This design was run with a modified .lib file in place of the original IHP SG13G2 PDK's. Gate delays, capacitances and power were changed (see the excerpt below), so these are not the results of the original IHP SG13G2. The PDK's .lef, .gds and wire RC files are unchanged.

File: config.mk
export PLATFORM = ihp-sg13g2
export DESIGN_NAME = ssp_tx
export DESIGN_NICKNAME = d
export VERILOG_FILES = /design/src/rtl/ssp_tx.sv
export SDC_FILE = /design/constraint.sdc
export NUM_CORES = 1
export LEC_CHECK = 0
export BUFFER_PORTS_ARGS = -buffer_cell sg13g2_buf_2
export CAP_MARGIN = 20
export CORE_AREA = 25 25 88 91
export CTS_CLUSTER_DIAMETER = 150
export DETAILED_ROUTE_END_ITERATION = 8
export DIE_AREA = 0 0 113 116
export GPL_ROUTABILITY_DRIVEN = 0
export LIB_FILES = /design/modified/sg13g2_stdcell_typ_1p20V_25C.lib
export PLACE_DENSITY = 0.67
export SLEW_MARGIN = 20
export SYNTH_ARGS = -nofsm -noshare
export SYNTH_HDL_FRONTEND = slang
export SYNTH_SLANG_ARGS = --single-unit
File: constraint.sdc
create_clock -name pclk -period 2.8 [get_ports pclk]
set_input_delay 0 -clock pclk [delete_from_list [all_inputs] [get_ports pclk]]
set_output_delay 0 -clock pclk [all_outputs]
set_load 0.05 [all_outputs]
File: src/rtl/ssp_tx.sv
// ---------------------------------------------------------------------------
// ssp_tx -- synchronous serial port transmitter (frame-sync format)
//
// Pops 8-bit words from an external FIFO and sends them MSB first on ssptxd.
// The serial clock is pclk/2. A frame starts with one sspclkout period of
// sspfssout. When another word is already queued, that word's frame sync
// overlaps bit 0 of the current word, so the words go out back to back.
//
// Ports
//   pclk       in   system clock, rising edge
//   clear      in   asynchronous active-low reset
//   tx_nempty  in   FIFO non-empty flag
//   tx_word    in   FIFO read data, valid the cycle after tx_rd
//   tx_rd      out  one-cycle FIFO pop request
//   sspclkout  out  serial clock (pclk/2), free-running out of reset
//   sspfssout  out  frame sync, one sspclkout period wide
//   ssptxd     out  serial data, MSB first
//   sspoe_b    out  active-low output enable for ssptxd
//   busy       out  high whenever the FSM is not idle
// ---------------------------------------------------------------------------
module ssp_tx (
    input  logic       pclk,
    input  logic       clear,
    input  logic       tx_nempty,
    input  logic [7:0] tx_word,
    output logic       tx_rd,
    output logic       sspclkout,
    output logic       sspfssout,
    output logic       ssptxd,
    output logic       sspoe_b,
    output logic       busy
);

    typedef enum logic [2:0] {
        IDLE  = 3'd0,
        READ  = 3'd1,
        LOAD  = 3'd2,
        SYNC  = 3'd3,
        SHIFT = 3'd4
    } state_t;

    state_t      state_reg, state_next;
    logic [7:0]  shift_reg, shift_next;
    logic [2:0]  cnt_reg, cnt_next;
    logic        fss_reg, fss_next;
    logic        rd_reg, rd_next;
    logic        sclk_reg;
    logic        rise;

    // sspclkout is low before the edge that makes it go high, so a low
    // sspclkout marks the coming pclk edge as a rise edge.
    assign rise = ~sclk_reg;

    always_ff @(posedge pclk or negedge clear) begin
        if (!clear) begin
            sclk_reg <= 1'b0;
        end else begin
            sclk_reg <= ~sclk_reg;
        end
    end

    always_ff @(posedge pclk or negedge clear) begin
        if (!clear) begin
            state_reg <= IDLE;
            shift_reg <= 8'd0;
            cnt_reg   <= 3'd0;
            fss_reg   <= 1'b0;
            rd_reg    <= 1'b0;
        end else begin
            state_reg <= state_next;
            shift_reg <= shift_next;
            cnt_reg   <= cnt_next;
            fss_reg   <= fss_next;
            rd_reg    <= rd_next;
        end
    end

    always_comb begin
        state_next = state_reg;
        shift_next = shift_reg;
        cnt_next   = cnt_reg;
        fss_next   = fss_reg;
        rd_next    = 1'b0;

        case (state_reg)
            IDLE: begin
                if (tx_nempty) begin
                    state_next = READ;
                    rd_next    = 1'b1;
                end
            end

            READ: begin
                state_next = LOAD;
                cnt_next   = 3'd0;
            end

            LOAD: begin
                // LOAD can span one or two pclk cycles depending on the
                // sspclkout phase. The counter is idle here, so it doubles
                // as a "word already captured" marker: capture on the first
                // LOAD edge only, while the FIFO data is known to be valid.
                if (cnt_reg == 3'd0) begin
                    shift_next = tx_word;
                    cnt_next   = 3'd1;
                end
                if (rise) begin
                    state_next = SYNC;
                    fss_next   = 1'b1;
                    cnt_next   = 3'd0;
                end
            end

            SYNC: begin
                if (rise) begin
                    state_next = SHIFT;
                    fss_next   = 1'b0;
                    cnt_next   = 3'd7;
                end
            end

            SHIFT: begin
                if (rise) begin
                    if (cnt_reg != 3'd0) begin
                        shift_next = {shift_reg[6:0], 1'b0};
                        cnt_next   = cnt_reg - 3'd1;
                        // Edge that starts bit 0: decide whether to chain
                        // the next word. A raised frame sync also serves as
                        // the "reload pending" flag for the next rise edge.
                        if (cnt_reg == 3'd1 && tx_nempty) begin
                            rd_next  = 1'b1;
                            fss_next = 1'b1;
                        end
                    end else if (fss_reg) begin
                        shift_next = tx_word;
                        cnt_next   = 3'd7;
                        fss_next   = 1'b0;
                    end else begin
                        state_next = IDLE;
                        shift_next = 8'd0;
                    end
                end
            end

            default: begin
                state_next = IDLE;
            end
        endcase
    end

    // Data and enable are derived from registered state that only changes
    // on rise edges while shifting, so they are stable across sspclkout falls.
    assign tx_rd     = rd_reg;
    assign sspclkout = sclk_reg;
    assign sspfssout = fss_reg;
    assign ssptxd    = (state_reg == SHIFT) & shift_reg[7];
    assign sspoe_b   = (state_reg != SHIFT);
    assign busy      = (state_reg != IDLE);

endmodule

File: ihp-sg13g2_excerpts/config.mk
# From ihp-sg13g2/config.mk (excerpt)
# A value set with ?= is a default, which the design's own settings replace.
export DONT_USE_CELLS += \
sg13g2_lgcp_1 \
sg13g2_sighold \
sg13g2_slgcp_1 \
sg13g2_dfrbp_2
export IO_PLACER_V ?= Metal2
export IO_PLACER_H ?= Metal3
export MIN_ROUTING_LAYER    ?= Metal2
export MAX_ROUTING_LAYER    ?= Metal5
File: ihp-sg13g2_excerpts/tech.lef
# From ihp-sg13g2/lef/sg13g2_tech.lef (excerpt)
LAYER Metal2
  TYPE ROUTING ;
  DIRECTION VERTICAL ;
  PITCH 0.48 ;
  WIDTH 0.20 ;
END Metal2
LAYER Metal3
  TYPE ROUTING ;
  DIRECTION HORIZONTAL ;
  PITCH 0.42 ;
  WIDTH 0.20 ;
END Metal3
LAYER Metal4
  TYPE ROUTING ;
  DIRECTION VERTICAL ;
  PITCH 0.48 ;
  WIDTH 0.20 ;
END Metal4
LAYER Metal5
  TYPE ROUTING ;
  DIRECTION HORIZONTAL ;
  PITCH 0.42 ;
  WIDTH 0.20 ;
END Metal5
# From ihp-sg13g2/lef/sg13g2_stdcell.lef (excerpt)
SITE CoreSite
  CLASS CORE ;
  SIZE 0.48 BY 3.78 ;
END CoreSite
File: ihp-sg13g2_excerpts/setRC.tcl
# From ihp-sg13g2/setRC.tcl (excerpt)
# Resistance in kohm and capacitance in pF, per um of wire. Final timing uses extracted values instead.
set_layer_rc -layer Metal2 -resistance 2.53519E-03 -capacitance 1.69121E-04
set_layer_rc -layer Metal3 -resistance 1.54329E-03 -capacitance 1.82832E-04
set_layer_rc -layer Metal4 -resistance 6.31424E-04 -capacitance 1.66454E-04
set_layer_rc -layer Metal5 -resistance 6.84051E-04 -capacitance 8.57431E-05
set_wire_rc -signal -resistance 2.07259E-03 -capacitance 1.73072E-04
set_wire_rc -clock -resistance 2.48603E-03 -capacitance 1.44812E-04
File: ihp-sg13g2_excerpts/modified/cells.lib
/* modified .lib: these are not the original PDK's values */
/* An excerpt, not the whole library; the values are the modified ones that the flow read. Cells:
   for some kinds of gate, the type with the most total area after synthesis (run 1). Some cells of
   the worst setup path after layout (run 1) are included. Delay tables are given for some arcs of
   that path, cut to the rows and columns near its slews and loads. Where several tables fit an
   arc's edges, the slowest sets its delay; tables that set no delay on this path are left out.
   Further tables are examples, with their first few index points only. Everything else is left out.
   */
/* /design/modified/sg13g2_stdcell_typ_1p20V_25C.lib (modified) */
library (sg13g2_stdcell_typ_1p20V_25C) {
  delay_model : table_lookup;
  capacitive_load_unit (1,pf);
  leakage_power_unit : "1pW";
  time_unit : "1ns";
  voltage_unit : "1V";
  nom_voltage : 1.2;
  power_lut_template (POWER_7x7ds1) {
    variable_1 : input_transition_time;
    variable_2 : total_output_net_capacitance;
  }
  lu_table_template (TIMING_DELAY_7x7ds1) {
    variable_1 : input_net_transition;
    variable_2 : total_output_net_capacitance;
  }
  power_lut_template (passive_POWER_7x1ds1) {
    variable_1 : input_transition_time;
  }
  cell (sg13g2_a21oi_1) {
    area : 9.072;
    cell_leakage_power : 180.874;
    pin (Y) {
      direction : "output";
      function : "!((A1*A2)+B1)";
      max_capacitance : 0.3;
      timing () {
        related_pin : "B1";
        timing_sense : negative_unate;
        timing_type : combinational;
        when : "(A1 * !A2)";
        cell_rise (TIMING_DELAY_7x7ds1) {
          index_1 ("0.0186, 0.0966");
          index_2 ("0.001, 0.0234");
          values ( \
            "0.0730155, 0.293505", \
            "0.117932, 0.351646" \
          );
        }
      }
      internal_power () {
        related_pin : "B1";
        rise_power (POWER_7x7ds1) {
          index_1 ("0.0186, 0.0966");
          index_2 ("0.001, 0.0234, 0.039");
          values ( \
            "0.00277802, 0.0033323, 0.00328117", \
            "0.00270439, 0.00302401, 0.00308351" \
          );
        }
      }
    }
    pin (A1) {
      direction : "input";
      capacitance : 0.00385782;
    }
    pin (A2) {
      direction : "input";
      capacitance : 0.00390335;
    }
    pin (B1) {
      direction : "input";
      capacitance : 0.00368421;
    }
  }
  cell (sg13g2_a22oi_1) {
    area : 10.8486;
    pin (Y) {
      direction : "output";
      function : "!((A1*A2)+(B1*B2))";
      max_capacitance : 0.3;
      timing () {
        related_pin : "A2";
        timing_sense : negative_unate;
        timing_type : combinational;
        when : "(A1 * B1)";
        cell_fall (TIMING_DELAY_7x7ds1) {
          index_1 ("0.0186, 0.0966, 0.174, 0.3294");
          index_2 ("0.001, 0.0234");
          values ( \
            "0.0798308, 0.236531", \
            "0.129642, 0.298129", \
            "0.16353, 0.352018", \
            "0.211954, 0.441134" \
          );
        }
      }
    }
    pin (A1) {
      direction : "input";
      capacitance : 0.00397262;
    }
    pin (A2) {
      direction : "input";
      capacitance : 0.00396248;
    }
    pin (B1) {
      direction : "input";
      capacitance : 0.00388847;
    }
    pin (B2) {
      direction : "input";
      capacitance : 0.0038597;
    }
  }
  cell (sg13g2_and2_1) {
    area : 9.072;
    cell_leakage_power : 161.004;
    pin (X) {
      direction : "output";
      function : "(A*B)";
      max_capacitance : 0.3;
      timing () {
        related_pin : "A";
        timing_sense : positive_unate;
        timing_type : combinational;
        cell_rise (TIMING_DELAY_7x7ds1) {
          index_1 ("0.0186, 0.0966, 0.174");
          index_2 ("0.001, 0.0234");
          values ( \
            "0.0636456, 0.129679", \
            "0.0945477, 0.161515", \
            "0.114827, 0.182587" \
          );
        }
      }
    }
    pin (A) {
      direction : "input";
      capacitance : 0.00266969;
    }
    pin (B) {
      direction : "input";
      capacitance : 0.00266293;
    }
  }
  cell (sg13g2_buf_1) {
    area : 7.2576;
    pin (X) {
      direction : "output";
      function : "A";
      max_capacitance : 0.3;
      timing () {
        related_pin : "A";
        timing_sense : positive_unate;
        timing_type : combinational;
        cell_rise (TIMING_DELAY_7x7ds1) {
          index_1 ("0.0966, 0.174, 0.3294, 0.6408");
          index_2 ("0.0234, 0.039, 0.0648, 0.108");
          values ( \
            "0.182058, 0.235307, 0.322922, 0.469729", \
            "0.20835, 0.261498, 0.34926, 0.495871", \
            "0.247299, 0.300347, 0.387712, 0.534151", \
            "0.30379, 0.356383, 0.443637, 0.589532" \
          );
        }
      }
    }
    pin (A) {
      direction : "input";
      capacitance : 0.00251236;
    }
  }
  cell (sg13g2_buf_16) {
    area : 45.36;
    cell_leakage_power : 1690.18;
    pin (X) {
      direction : "output";
      function : "A";
      max_capacitance : 4.8;
    }
    pin (A) {
      direction : "input";
      capacitance : 0.0189254;
    }
  }
  cell (sg13g2_dfrbpq_1) {
    area : 48.9888;
    cell_leakage_power : 592.199;
    pin (Q) {
      direction : "output";
      function : "IQ";
      max_capacitance : 0.3;
      timing () {
        related_pin : "CLK";
        timing_sense : non_unate;
        timing_type : rising_edge;
        cell_rise (TIMING_DELAY_7x7ds1) {
          index_1 ("0.0186, 0.0966, 0.174");
          index_2 ("0.001, 0.0234");
          values ( \
            "0.203206, 0.288023", \
            "0.252048, 0.337613", \
            "0.285418, 0.370825" \
          );
        }
      }
    }
    pin (CLK) {
      direction : "input";
      capacitance : 0.00243732;
      internal_power () {
        rise_power (passive_POWER_7x1ds1) {
          index_1 ("0.0186, 0.0966, 0.174");
          values ( \
            "0.0163493, 0.0157775, 0.0158166" \
          );
        }
      }
    }
    pin (D) {
      direction : "input";
      capacitance : 0.00124927;
    }
    pin (RESET_B) {
      direction : "input";
      capacitance : 0.00447626;
    }
    ff (IQ,IQN) {
      clear : "RESET_B'";
      clocked_on : "CLK";
      next_state : "D";
    }
  }
  cell (sg13g2_inv_1) {
    area : 5.4432;
    cell_leakage_power : 63.0032;
    pin (Y) {
      direction : "output";
      function : "!(A)";
      max_capacitance : 0.3;
      timing () {
        related_pin : "A";
        timing_sense : negative_unate;
        timing_type : combinational;
        cell_rise (TIMING_DELAY_7x7ds1) {
          index_1 ("0.0186, 0.0966, 0.174");
          index_2 ("0.001, 0.0234, 0.039");
          values ( \
            "0.0283793, 0.117158, 0.176829", \
            "0.0549701, 0.175783, 0.237832", \
            "0.0682538, 0.222221, 0.291507" \
          );
        }
      }
    }
    pin (A) {
      direction : "input";
      capacitance : 0.00275275;
    }
  }
  cell (sg13g2_mux2_1) {
    area : 18.144;
    cell_leakage_power : 376.899;
    pin (X) {
      direction : "output";
      function : "(!S*A0)+(S*A1)";
      max_capacitance : 0.3;
      timing () {
        related_pin : "A0";
        timing_sense : positive_unate;
        timing_type : combinational;
        cell_rise (TIMING_DELAY_7x7ds1) {
          index_1 ("0.0186, 0.0966");
          index_2 ("0.001, 0.0234");
          values ( \
            "0.0832059, 0.157582", \
            "0.120608, 0.195335" \
          );
        }
      }
    }
    pin (A0) {
      direction : "input";
      capacitance : 0.00264152;
    }
    pin (A1) {
      direction : "input";
      capacitance : 0.00274038;
    }
    pin (S) {
      direction : "input";
      capacitance : 0.00479779;
    }
  }
  cell (sg13g2_nand3_1) {
    area : 9.072;
    cell_leakage_power : 132.521;
    pin (Y) {
      direction : "output";
      function : "!(A*B*C)";
      max_capacitance : 0.3;
      timing () {
        related_pin : "A";
        timing_sense : negative_unate;
        timing_type : combinational;
        cell_rise (TIMING_DELAY_7x7ds1) {
          index_1 ("0.0186, 0.0966");
          index_2 ("0.001, 0.0234");
          values ( \
            "0.0274119, 0.0956443", \
            "0.0527448, 0.141634" \
          );
        }
      }
    }
    pin (A) {
      direction : "input";
      capacitance : 0.00342693;
    }
    pin (B) {
      direction : "input";
      capacitance : 0.00358129;
    }
    pin (C) {
      direction : "input";
      capacitance : 0.00354521;
    }
  }
  cell (sg13g2_nor2_1) {
    area : 7.2576;
    cell_leakage_power : 109.459;
    pin (Y) {
      direction : "output";
      function : "!(A+B)";
      max_capacitance : 0.3;
      timing () {
        related_pin : "B";
        timing_sense : negative_unate;
        timing_type : combinational;
        cell_fall (TIMING_DELAY_7x7ds1) {
          index_1 ("0.174, 0.3294");
          index_2 ("0.001, 0.0234");
          values ( \
            "0.0719976, 0.203487", \
            "0.0909073, 0.271338" \
          );
        }
      }
      internal_power () {
        related_pin : "B";
        rise_power (POWER_7x7ds1) {
          index_1 ("0.0186, 0.0966, 0.174");
          index_2 ("0.001, 0.0234");
          values ( \
            "0.00255497, 0.00303285", \
            "0.00245955, 0.00274313", \
            "0.0026358, 0.00271783" \
          );
        }
      }
    }
    pin (A) {
      direction : "input";
      capacitance : 0.00340556;
    }
    pin (B) {
      direction : "input";
      capacitance : 0.00326935;
    }
  }
  cell (sg13g2_nor2_2) {
    area : 10.8864;
    pin (Y) {
      direction : "output";
      function : "!(A+B)";
      max_capacitance : 0.3;
      timing () {
        related_pin : "B";
        timing_sense : negative_unate;
        timing_type : combinational;
        cell_rise (TIMING_DELAY_7x7ds1) {
          index_1 ("0.0966, 0.174, 0.3294");
          index_2 ("0.0234, 0.039");
          values ( \
            "0.175879, 0.237501", \
            "0.213329, 0.280401", \
            "0.270596, 0.352027" \
          );
        }
      }
    }
    pin (A) {
      direction : "input";
      capacitance : 0.00649972;
    }
    pin (B) {
      direction : "input";
      capacitance : 0.00627684;
    }
  }
  cell (sg13g2_nor2b_1) {
    area : 9.072;
    pin (Y) {
      direction : "output";
      function : "!(A+!B_N)";
      max_capacitance : 0.3;
      timing () {
        related_pin : "B_N";
        timing_sense : positive_unate;
        timing_type : combinational;
        cell_rise (TIMING_DELAY_7x7ds1) {
          index_1 ("0.174, 0.3294");
          index_2 ("0.001, 0.0234");
          values ( \
            "0.167625, 0.341518", \
            "0.208111, 0.383055" \
          );
        }
      }
    }
    pin (A) {
      direction : "input";
      capacitance : 0.0032743;
    }
    pin (B_N) {
      direction : "input";
      capacitance : 0.00253784;
    }
  }
  cell (sg13g2_o21ai_1) {
    area : 9.072;
    cell_leakage_power : 205.157;
    pin (Y) {
      direction : "output";
      function : "!((A1+A2)*B1)";
      max_capacitance : 0.3;
      timing () {
        related_pin : "A1";
        timing_sense : negative_unate;
        timing_type : combinational;
        cell_rise (TIMING_DELAY_7x7ds1) {
          index_1 ("0.0186, 0.0966, 0.174");
          index_2 ("0.001, 0.0234, 0.039");
          values ( \
            "0.0942465, 0.315314, 0.466687", \
            "0.134441, 0.361005, 0.512778", \
            "0.160576, 0.400109, 0.552437" \
          );
        }
      }
    }
    pin (A1) {
      direction : "input";
      capacitance : 0.00397843;
    }
    pin (A2) {
      direction : "input";
      capacitance : 0.00394191;
    }
    pin (B1) {
      direction : "input";
      capacitance : 0.00378736;
    }
  }
  cell (sg13g2_or4_1) {
    area : 14.5152;
    cell_leakage_power : 225.878;
    pin (X) {
      direction : "output";
      function : "(A+B+C+D)";
      max_capacitance : 0.3;
      timing () {
        related_pin : "A";
        timing_sense : positive_unate;
        timing_type : combinational;
        cell_rise (TIMING_DELAY_7x7ds1) {
          index_1 ("0.0186, 0.0966");
          index_2 ("0.001, 0.0234, 0.039");
          values ( \
            "0.071603, 0.145422, 0.192259", \
            "0.117268, 0.190925, 0.237777" \
          );
        }
      }
    }
    pin (A) {
      direction : "input";
      capacitance : 0.00225143;
    }
    pin (B) {
      direction : "input";
      capacitance : 0.00217252;
    }
    pin (C) {
      direction : "input";
      capacitance : 0.00214402;
    }
    pin (D) {
      direction : "input";
      capacitance : 0.00207259;
    }
  }
}
# results with the modified .lib
Cells and area after synthesis (run 1), for the excerpt's cell types
- instances and area (cell type ; count ; total area (µm²)):
    dfrbpq_1 ; 17 ; 832.8
    nor2_1 ; 13 ; 94.3
    a21oi_1 ; 10 ; 90.7
    buf_16 ; 2 ; 90.7
    a22oi_1 ; 8 ; 86.8
    nand3_1 ; 7 ; 63.5
    o21ai_1 ; 6 ; 54.4
    mux2_1 ; 2 ; 36.3
    and2_1 ; 3 ; 27.2
    inv_1 ; 4 ; 21.8
    nor2_2 ; 2 ; 21.8
    or4_1 ; 1 ; 14.5
    nor2b_1 ; 1 ; 9.1
    types not in the excerpt (16) ; 26 ; 303.0
    total ; 102 ; 1747.0

Worst setup path after layout (run 1), arc by arc
Extracted parasitics: loads include the wires, and delays are computed at the effective capacitance, not at the whole load.
- path kind: flip-flop to flip-flop
- launch clock arrival: 0.2423 ns
- arcs (cell type ; timing arc ; edges ; wire delay to the input (ns) ; input transition (ns) ; fanout ; output load (pF) ; arc delay (ns) ; output arrival (ns)):
    dfrbpq_1 ; CLK->Q ; rise->rise ; 0.0000 ; 0.0633 ; 4 ; 0.0175 ; 0.2940 ; 0.5363
    buf_1 ; A->X ; rise->rise ; 0.0002 ; 0.1026 ; 6 ; 0.0470 ; 0.2642 ; 0.8006
    nor2b_1 ; B_N->Y ; rise->rise ; 0.0003 ; 0.2392 ; 2 ; 0.0116 ; 0.2675 ; 1.0683
    a22oi_1 ; A2->Y ; rise->fall ; 0.0001 ; 0.1584 ; 1 ; 0.0070 ; 0.2062 ; 1.2747
    nor2_2 ; B->Y ; fall->rise ; 0.0001 ; 0.1618 ; 5 ; 0.0243 ; 0.2111 ; 1.4859
    buf_1 ; A->X ; rise->rise ; 0.0004 ; 0.1759 ; 8 ; 0.0357 ; 0.2504 ; 1.7367
    nor2_1 ; B->Y ; rise->fall ; 0.0006 ; 0.1848 ; 1 ; 0.0039 ; 0.0910 ; 1.8283
    a21oi_1 ; B1->Y ; fall->rise ; 0.0000 ; 0.0633 ; 1 ; 0.0053 ; 0.1426 ; 1.9710
- data arrival time: 1.9710 ns
- data required time: 2.8566 ns
- path slack: 0.8856 ns

# results with the modified .lib
==> metrics.yaml, run 1 <==
cells_and_area:
  layout-drive-gt1-share: 0.223
  seq_area_um2: 833
  syn_to_final_growth_pct: 9.55
  antenna_cells: 0
  stdcell_area_mm2: 0.00191
  layout.cells.non_filler: 130
  layout_common_cells: "buf_2 (21), dfrbpq_1 (17), nor2_1 (13)"
  fillers: 244
  largest_reg_flops: 8
  multi_input_area_um2: 737
  final_common_cell: "buf_2"
  utilization: 0.477
  nNetsFinal: 140
worst_setup_path:
  crit_arrival_ps: 1970
  crit_type: "register to register"
  critPathRequiredTime_ps: 2860
  path_max_fanout: 8
  critPathLaunchType: "register"
  cp-end-kind: "register"
  r2r_setup_slack_ps: 890
pwr:
  seqPwrFrac: 0.616
  leakagePower_uw: 0.181
  clockPowerShare: 0.100
  powerDensity_mw_per_mm2: 639
  intPower_uw: 907
  p_sw_frac: 0.258
  total_power_uw: 1220
  p_comb_frac: 0.284
  ir_drop_mv: 6.83
  switchingPower_uw: 316
detailed_routing:
  wl_per_cell_um: 24.5
  top_layer_used: "Metal4"
  wl_metal2_mm: 1.48
  route.vias.total: 811
  viasPerCell: 6.24
  drc: 0
  route.metal4.wl_um: 89
  antenna_left: 0
  routed_wirelength_mm: 3.18
  dr_wl_metal3_mm: 1.61
  drt-pass1-iter-count: 4
  drt_iter0_markers: 72
die:
  io_pins: 17
  dieWidth_um: 113
  dieArea_mm2: 0.0131
  die_h_um: 116
  core-area_mm2: 0.00401
  taps: 0
  num_rows: 17
  start_util: 0.436
timing:
  setup_violations: 0
  slew_viol_final: 0
  slew_headroom: 0.781
  finalHoldViolations: 0
  max_freq_ghz: 0.522
  finalClockSkew_ps: 6.77
  grt_setup_unrepaired: "false"
  drv_fanout: 0
  fin_setup_tns_ps: 0
  fin_crit_ps: 1910
  min_period_over_period: 0.684
  tightestPinTransition_ps: 548
clock_network:
  root_buffer: "buf_2"
  path_clk_slew_ps: 70
  numClockSinks: 17
  htreeDepth: 2
  cts_tree: "done"
  cts_setup_buffers: 0
  cts-buffers-inserted: 5
  cts_buffer_depth: 2
  clk_latency_ps: 250
synthesis:
  synth_seq_area_share: 0.477
  avgSynthCellArea_um2: 17.1
  syn_nets: 113
  synth_top_flop_cell: "dfrbpq_1"
  ys_seq_elements: 17
  yosys_warnings: 1
  synthCells: 102
  synth_cell_types: 29
  synth_area_mm2: 0.00175
worst_hold_path:
  worstHoldPathType: "input port to register"
global_route:
  grt.total_usage: 0.0385
  grt_pass1_vias: 872
  gr-total-overflow: 0
  antenna_found_initial: 0
  grt_pass1_wl_mm: 5.39
  grt_max_degree: 9
placed_design:
  dp_cells: 119
  dp_hpwl_mm: 2.43
  placed_area_mm2: 0.00180
  port-buffer-count: 16
outcome:
  status: "completed"
run:
  cap_violations: 0
[Yosys cell counts (3+ instances only)]
cell,n,area [um^2]
dfrbpq_1,17,833
nor2_1,13,94.3
a21oi_1,10,90.7
a22oi_1,8,86.8
nand2_1,7,50.8
nand3_1,7,63.5
o21ai_1,6,54.4
inv_1,4,21.8
a21o_1,3,38.1
and2_1,3,27.2
[metal layers]
layer,GRT usage,vias up
Metal2,0.0921,365
Metal4,0,0
Metal1,-,427
Metal3,0.0644,19
Metal5,0,-
[power by group through the flow]
stage / registers, uW / clock network, uW / logic [uW]
finish: 753 / 122 / 348
global placement: 759 / 0 / 338
detailed placement: 762 / 0 / 341
floorplan: 757 / 0 / 350
CTS: 752 / 124 / 347
global route: 764 / 139 / 382
[worst paths after layout]
| kind | from | endpoint | cells past startpoint |
|---|---|---|---|
| worst max-delay path | state_reg[2] | shift_reg[1] | 7 |
| worst min-delay path | tx_word[5] | shift_reg[5] | 3 |
| worst max register to register | state_reg[2] | shift_reg[1] | 7 |
| worst min register to register | state_reg[2] | state_reg[1] | 1 |
| max in group asynchronous | clear | state_reg[0] | 3 |
| min in group asynchronous | clear | shift_reg[1] | 2 |
[critical path: stages (launching register included)]
cell      delay, ps
dfrbpq_1        290
buf_1           260
nor2b_1         270
a22oi_1         210
nor2_2          210
buf_1           250
nor2_1           90
a21oi_1         140
[cell type report]
cell class                 count  area share
clock buffer                   8      0.0351
inverter                       5      0.0209
multi-input combinational     75       0.385
sequential                    17       0.435
timing repair buffer          25       0.124
[cells by family after synthesis]
| group | count (synthesis) | share of synthesized area |
|---|---|---|
| AOI/OAI and AO/OA | 28 | 0.163 |
| buffers and inverters | 10 | 0.102 |
| muxes | 2 | 0.0208 |
| DFF | 17 | 0.477 |
| and+or+nand+nor | 45 | 0.238 |
[through the flow]
stage | setup slack [ps] | hold WS, ps
2_1_floorplan | 1160 | 94.8
5_1_grt | 718 | 93.6
3_3_place_gp | 998 | 195
4_1_cts | 910 | 102
6_report | 886 | 105
3_5_place_dp | 942 | 207
[repair_timing]
action | CTS | global route
gates resized for setup | 0 | 0
hold buffers | 3 | 0
endpoints found under the hold margin | 4 | 0
No activity file was read; power rests on OpenSTA's default activity.
==> inputs of run 2 (changes only) <==
Settings changed: PLACE_DENSITY 0.67 to 0.7.
Clock period 2.8 ns to 1.7 ns, I/O delays scaled along.
# results with the modified .lib
==> run 2 against run 1 <==
Compared with the run above:
- die area is the same
- non-clock buffer count up 7
- clock-buffer cell count stayed put
- final area increased by 3.1%
- sequential share of layout area fell by 1.3 points
- fmax is 20% higher
- critical endpoint unchanged
- largest cell class unchanged
==> metrics.yaml, run 2 (synthesis gave the netlist of run 1 again) <==
outcome:
  status: "completed"
pwr:
  powerDensity_mw_per_mm2: 1040  # +63%
  leakagePower_uw: 0.175  # -3.2%
  total_power_uw: 2050  # +68%
  ir_drop_mv: 5.09  # -26%
die:
  dieWidth_um: 113  # unchanged
  io_pins: 17  # unchanged
  dieArea_mm2: 0.0131  # unchanged
  die_h_um: 116  # unchanged
  start_util: 0.436  # unchanged
  taps: 0  # unchanged
  num_rows: 17  # unchanged
  core-area_mm2: 0.00401  # unchanged
timing:
  slew_viol_final: 0  # unchanged
  drv_fanout: 0  # unchanged
  grt_setup_unrepaired: "false"
  finalHoldViolations: 0  # unchanged
  fin_crit_ps: 1590  # -322 ps
  setup_violations: 0  # unchanged
  min_period_over_period: 0.937  # +0.253
  slew_headroom: 0.877  # +0.0956
  fin_setup_tns_ps: 0  # unchanged
  finalClockSkew_ps: 6.90  # +0.135 ps
  max_freq_ghz: 0.628  # +20%
  tightestPinTransition_ps: 308  # -240 ps
  hold-worst-slack_ps: 113  # +8.01 ps
  setup_ws_ps: 108  # -778 ps
worst_setup_path:
  path_cells: "nor3_2, a21o_1, a22oi_1, a21oi_1"
  critPathRequiredTime_ps: 1760  # -1100 ps
  path_delay_family: "compound AO/OA/AOI/OAI gates"
  critPathLaunchType: "register"
  r2r_setup_slack_ps: 110  # -780 ps
  cp-end-kind: "register"
  crit_type: "register to register"
  reg2reg_from: "cnt_reg[1]"
  r2r_cells: 4  # -3
  cpPeakStageDelay_ps: 470  # +180 ps
  r2r_end: "shift_reg[1]"
  path_max_fanout: 8  # unchanged
  crit_buf_inv: 0  # -2
  critPathSlowestCell: "a21o_1"
  crit_arrival_ps: 1650  # -320 ps
clock_network:
  numClockSinks: 17  # unchanged
  cts_tree: "done"
  cts_buffer_depth: 2  # unchanged
  root_buffer: "buf_2"
  htreeDepth: 2  # unchanged
  cts-buffers-inserted: 5  # unchanged
  path_clk_slew_ps: 70  # about the same
  clk_latency_ps: 230  # -20 ps
global_route:
  grt.total_usage: 0.0362  # -0.00227
  antenna_found_initial: 0  # unchanged
  gr-total-overflow: 0  # unchanged
  grt_pass1_wl_mm: 5.26  # -2.3%
  grt_max_degree: 9  # unchanged
  grt_pass1_vias: 835  # -4.2%
cells_and_area:
  largest_reg_flops: 8  # unchanged
  antenna_cells: 0  # unchanged
  syn_to_final_growth_pct: 13.0
  nNetsFinal: 147  # +5.0%
  layout_common_cells: "buf_2 (22), dfrbpq_1 (17), buf_1 (14)"
  layout-drive-gt1-share: 0.226  # +0.00320
  final_common_cell: "buf_2"
worst_hold_path:
  holdPathStages: 3  # unchanged
  hold_end: "shift_reg[4]"
  hp-start: "tx_word[4]"
  worstHoldPathType: "input port to register"
placed_design:
  pre_cts_ws_ps: 147  # -794 ps
  dp_hpwl_mm: 2.45  # +0.74%
  port-buffer-count: 16  # unchanged
detailed_routing:
  wl_per_cell_um: 23.0  # -5.9%
  drc: 0  # unchanged
  antenna_left: 0  # unchanged
  viasPerCell: 6.00  # -3.8%
  routed_wirelength_mm: 3.16  # -0.79%
  drt_iter0_markers: 97  # +35%
  route.vias.total: 822  # +1.4%
  drt-pass1-iter-count: 4  # unchanged
run:
  cap_violations: 0  # unchanged
==> run 2: final cells by class <==
class | instances | area [um^2]
Clock buffer | 8 | 67.1
Fill cell | 248 | 2040
Inverter | 5 | 39.9
Multi-Input combinational cell | 75 | 737
Sequential cell | 17 | 833
Timing Repair Buffer | 32 | 298
==> run 2: worst reg2reg max path: cells and delay by family, from the launching register on <==
family	cells	stage delay, ps
AOI/OAI and AO/OA	3	870
DFF	1	300
and+or+nand+nor	1	240
==> run 2: worst max-delay path by stage <==
stage	start	end	slack (ps)	depth (start not counted)
finish	cnt_reg[1]	shift_reg[1]	110	4
global route	cnt_reg[1]	shift_reg[1]	10	4
CTS	state_reg[2]	shift_reg[1]	120	6
detailed placement	cnt_reg[1]	shift_reg[1]	150	4
global placement	state_reg[2]	shift_reg[1]	170	6
floorplan	state_reg[0]	shift_reg[1]	60	7
==> run 2: repair_timing <==
item,4_1_cts,5_1_grt
setup endpoints to repair,0,3
endpoints found under the hold margin,4,0
hold buffers,3,0
setup buffers,0,0
gates resized for setup,0,1
==> run 2: metal layers <==
metal / part of all wire / GRT usage / routed length, um
Metal5: 0 / 0 / 0
Metal4: 0.011 / 0 / 34
Metal3: 0.48 / 0.0605 / 1510
Metal2: 0.51 / 0.0868 / 1610
==> run 2: metrics by stage <==
step                      area (um^2)   util  std cells
after floorplan                  1750      -        102
after global placement           1860  0.463        126
final                            1970  0.492        137
after detailed placement         1860  0.463        126
after global routing             1970  0.492        137
after CTS                        1970  0.492        137
==> run 2: power breakdown <==
group          switching, uW  internal (uW)
registers               95.2           1130
clock network           86.6            110
logic                    344            286
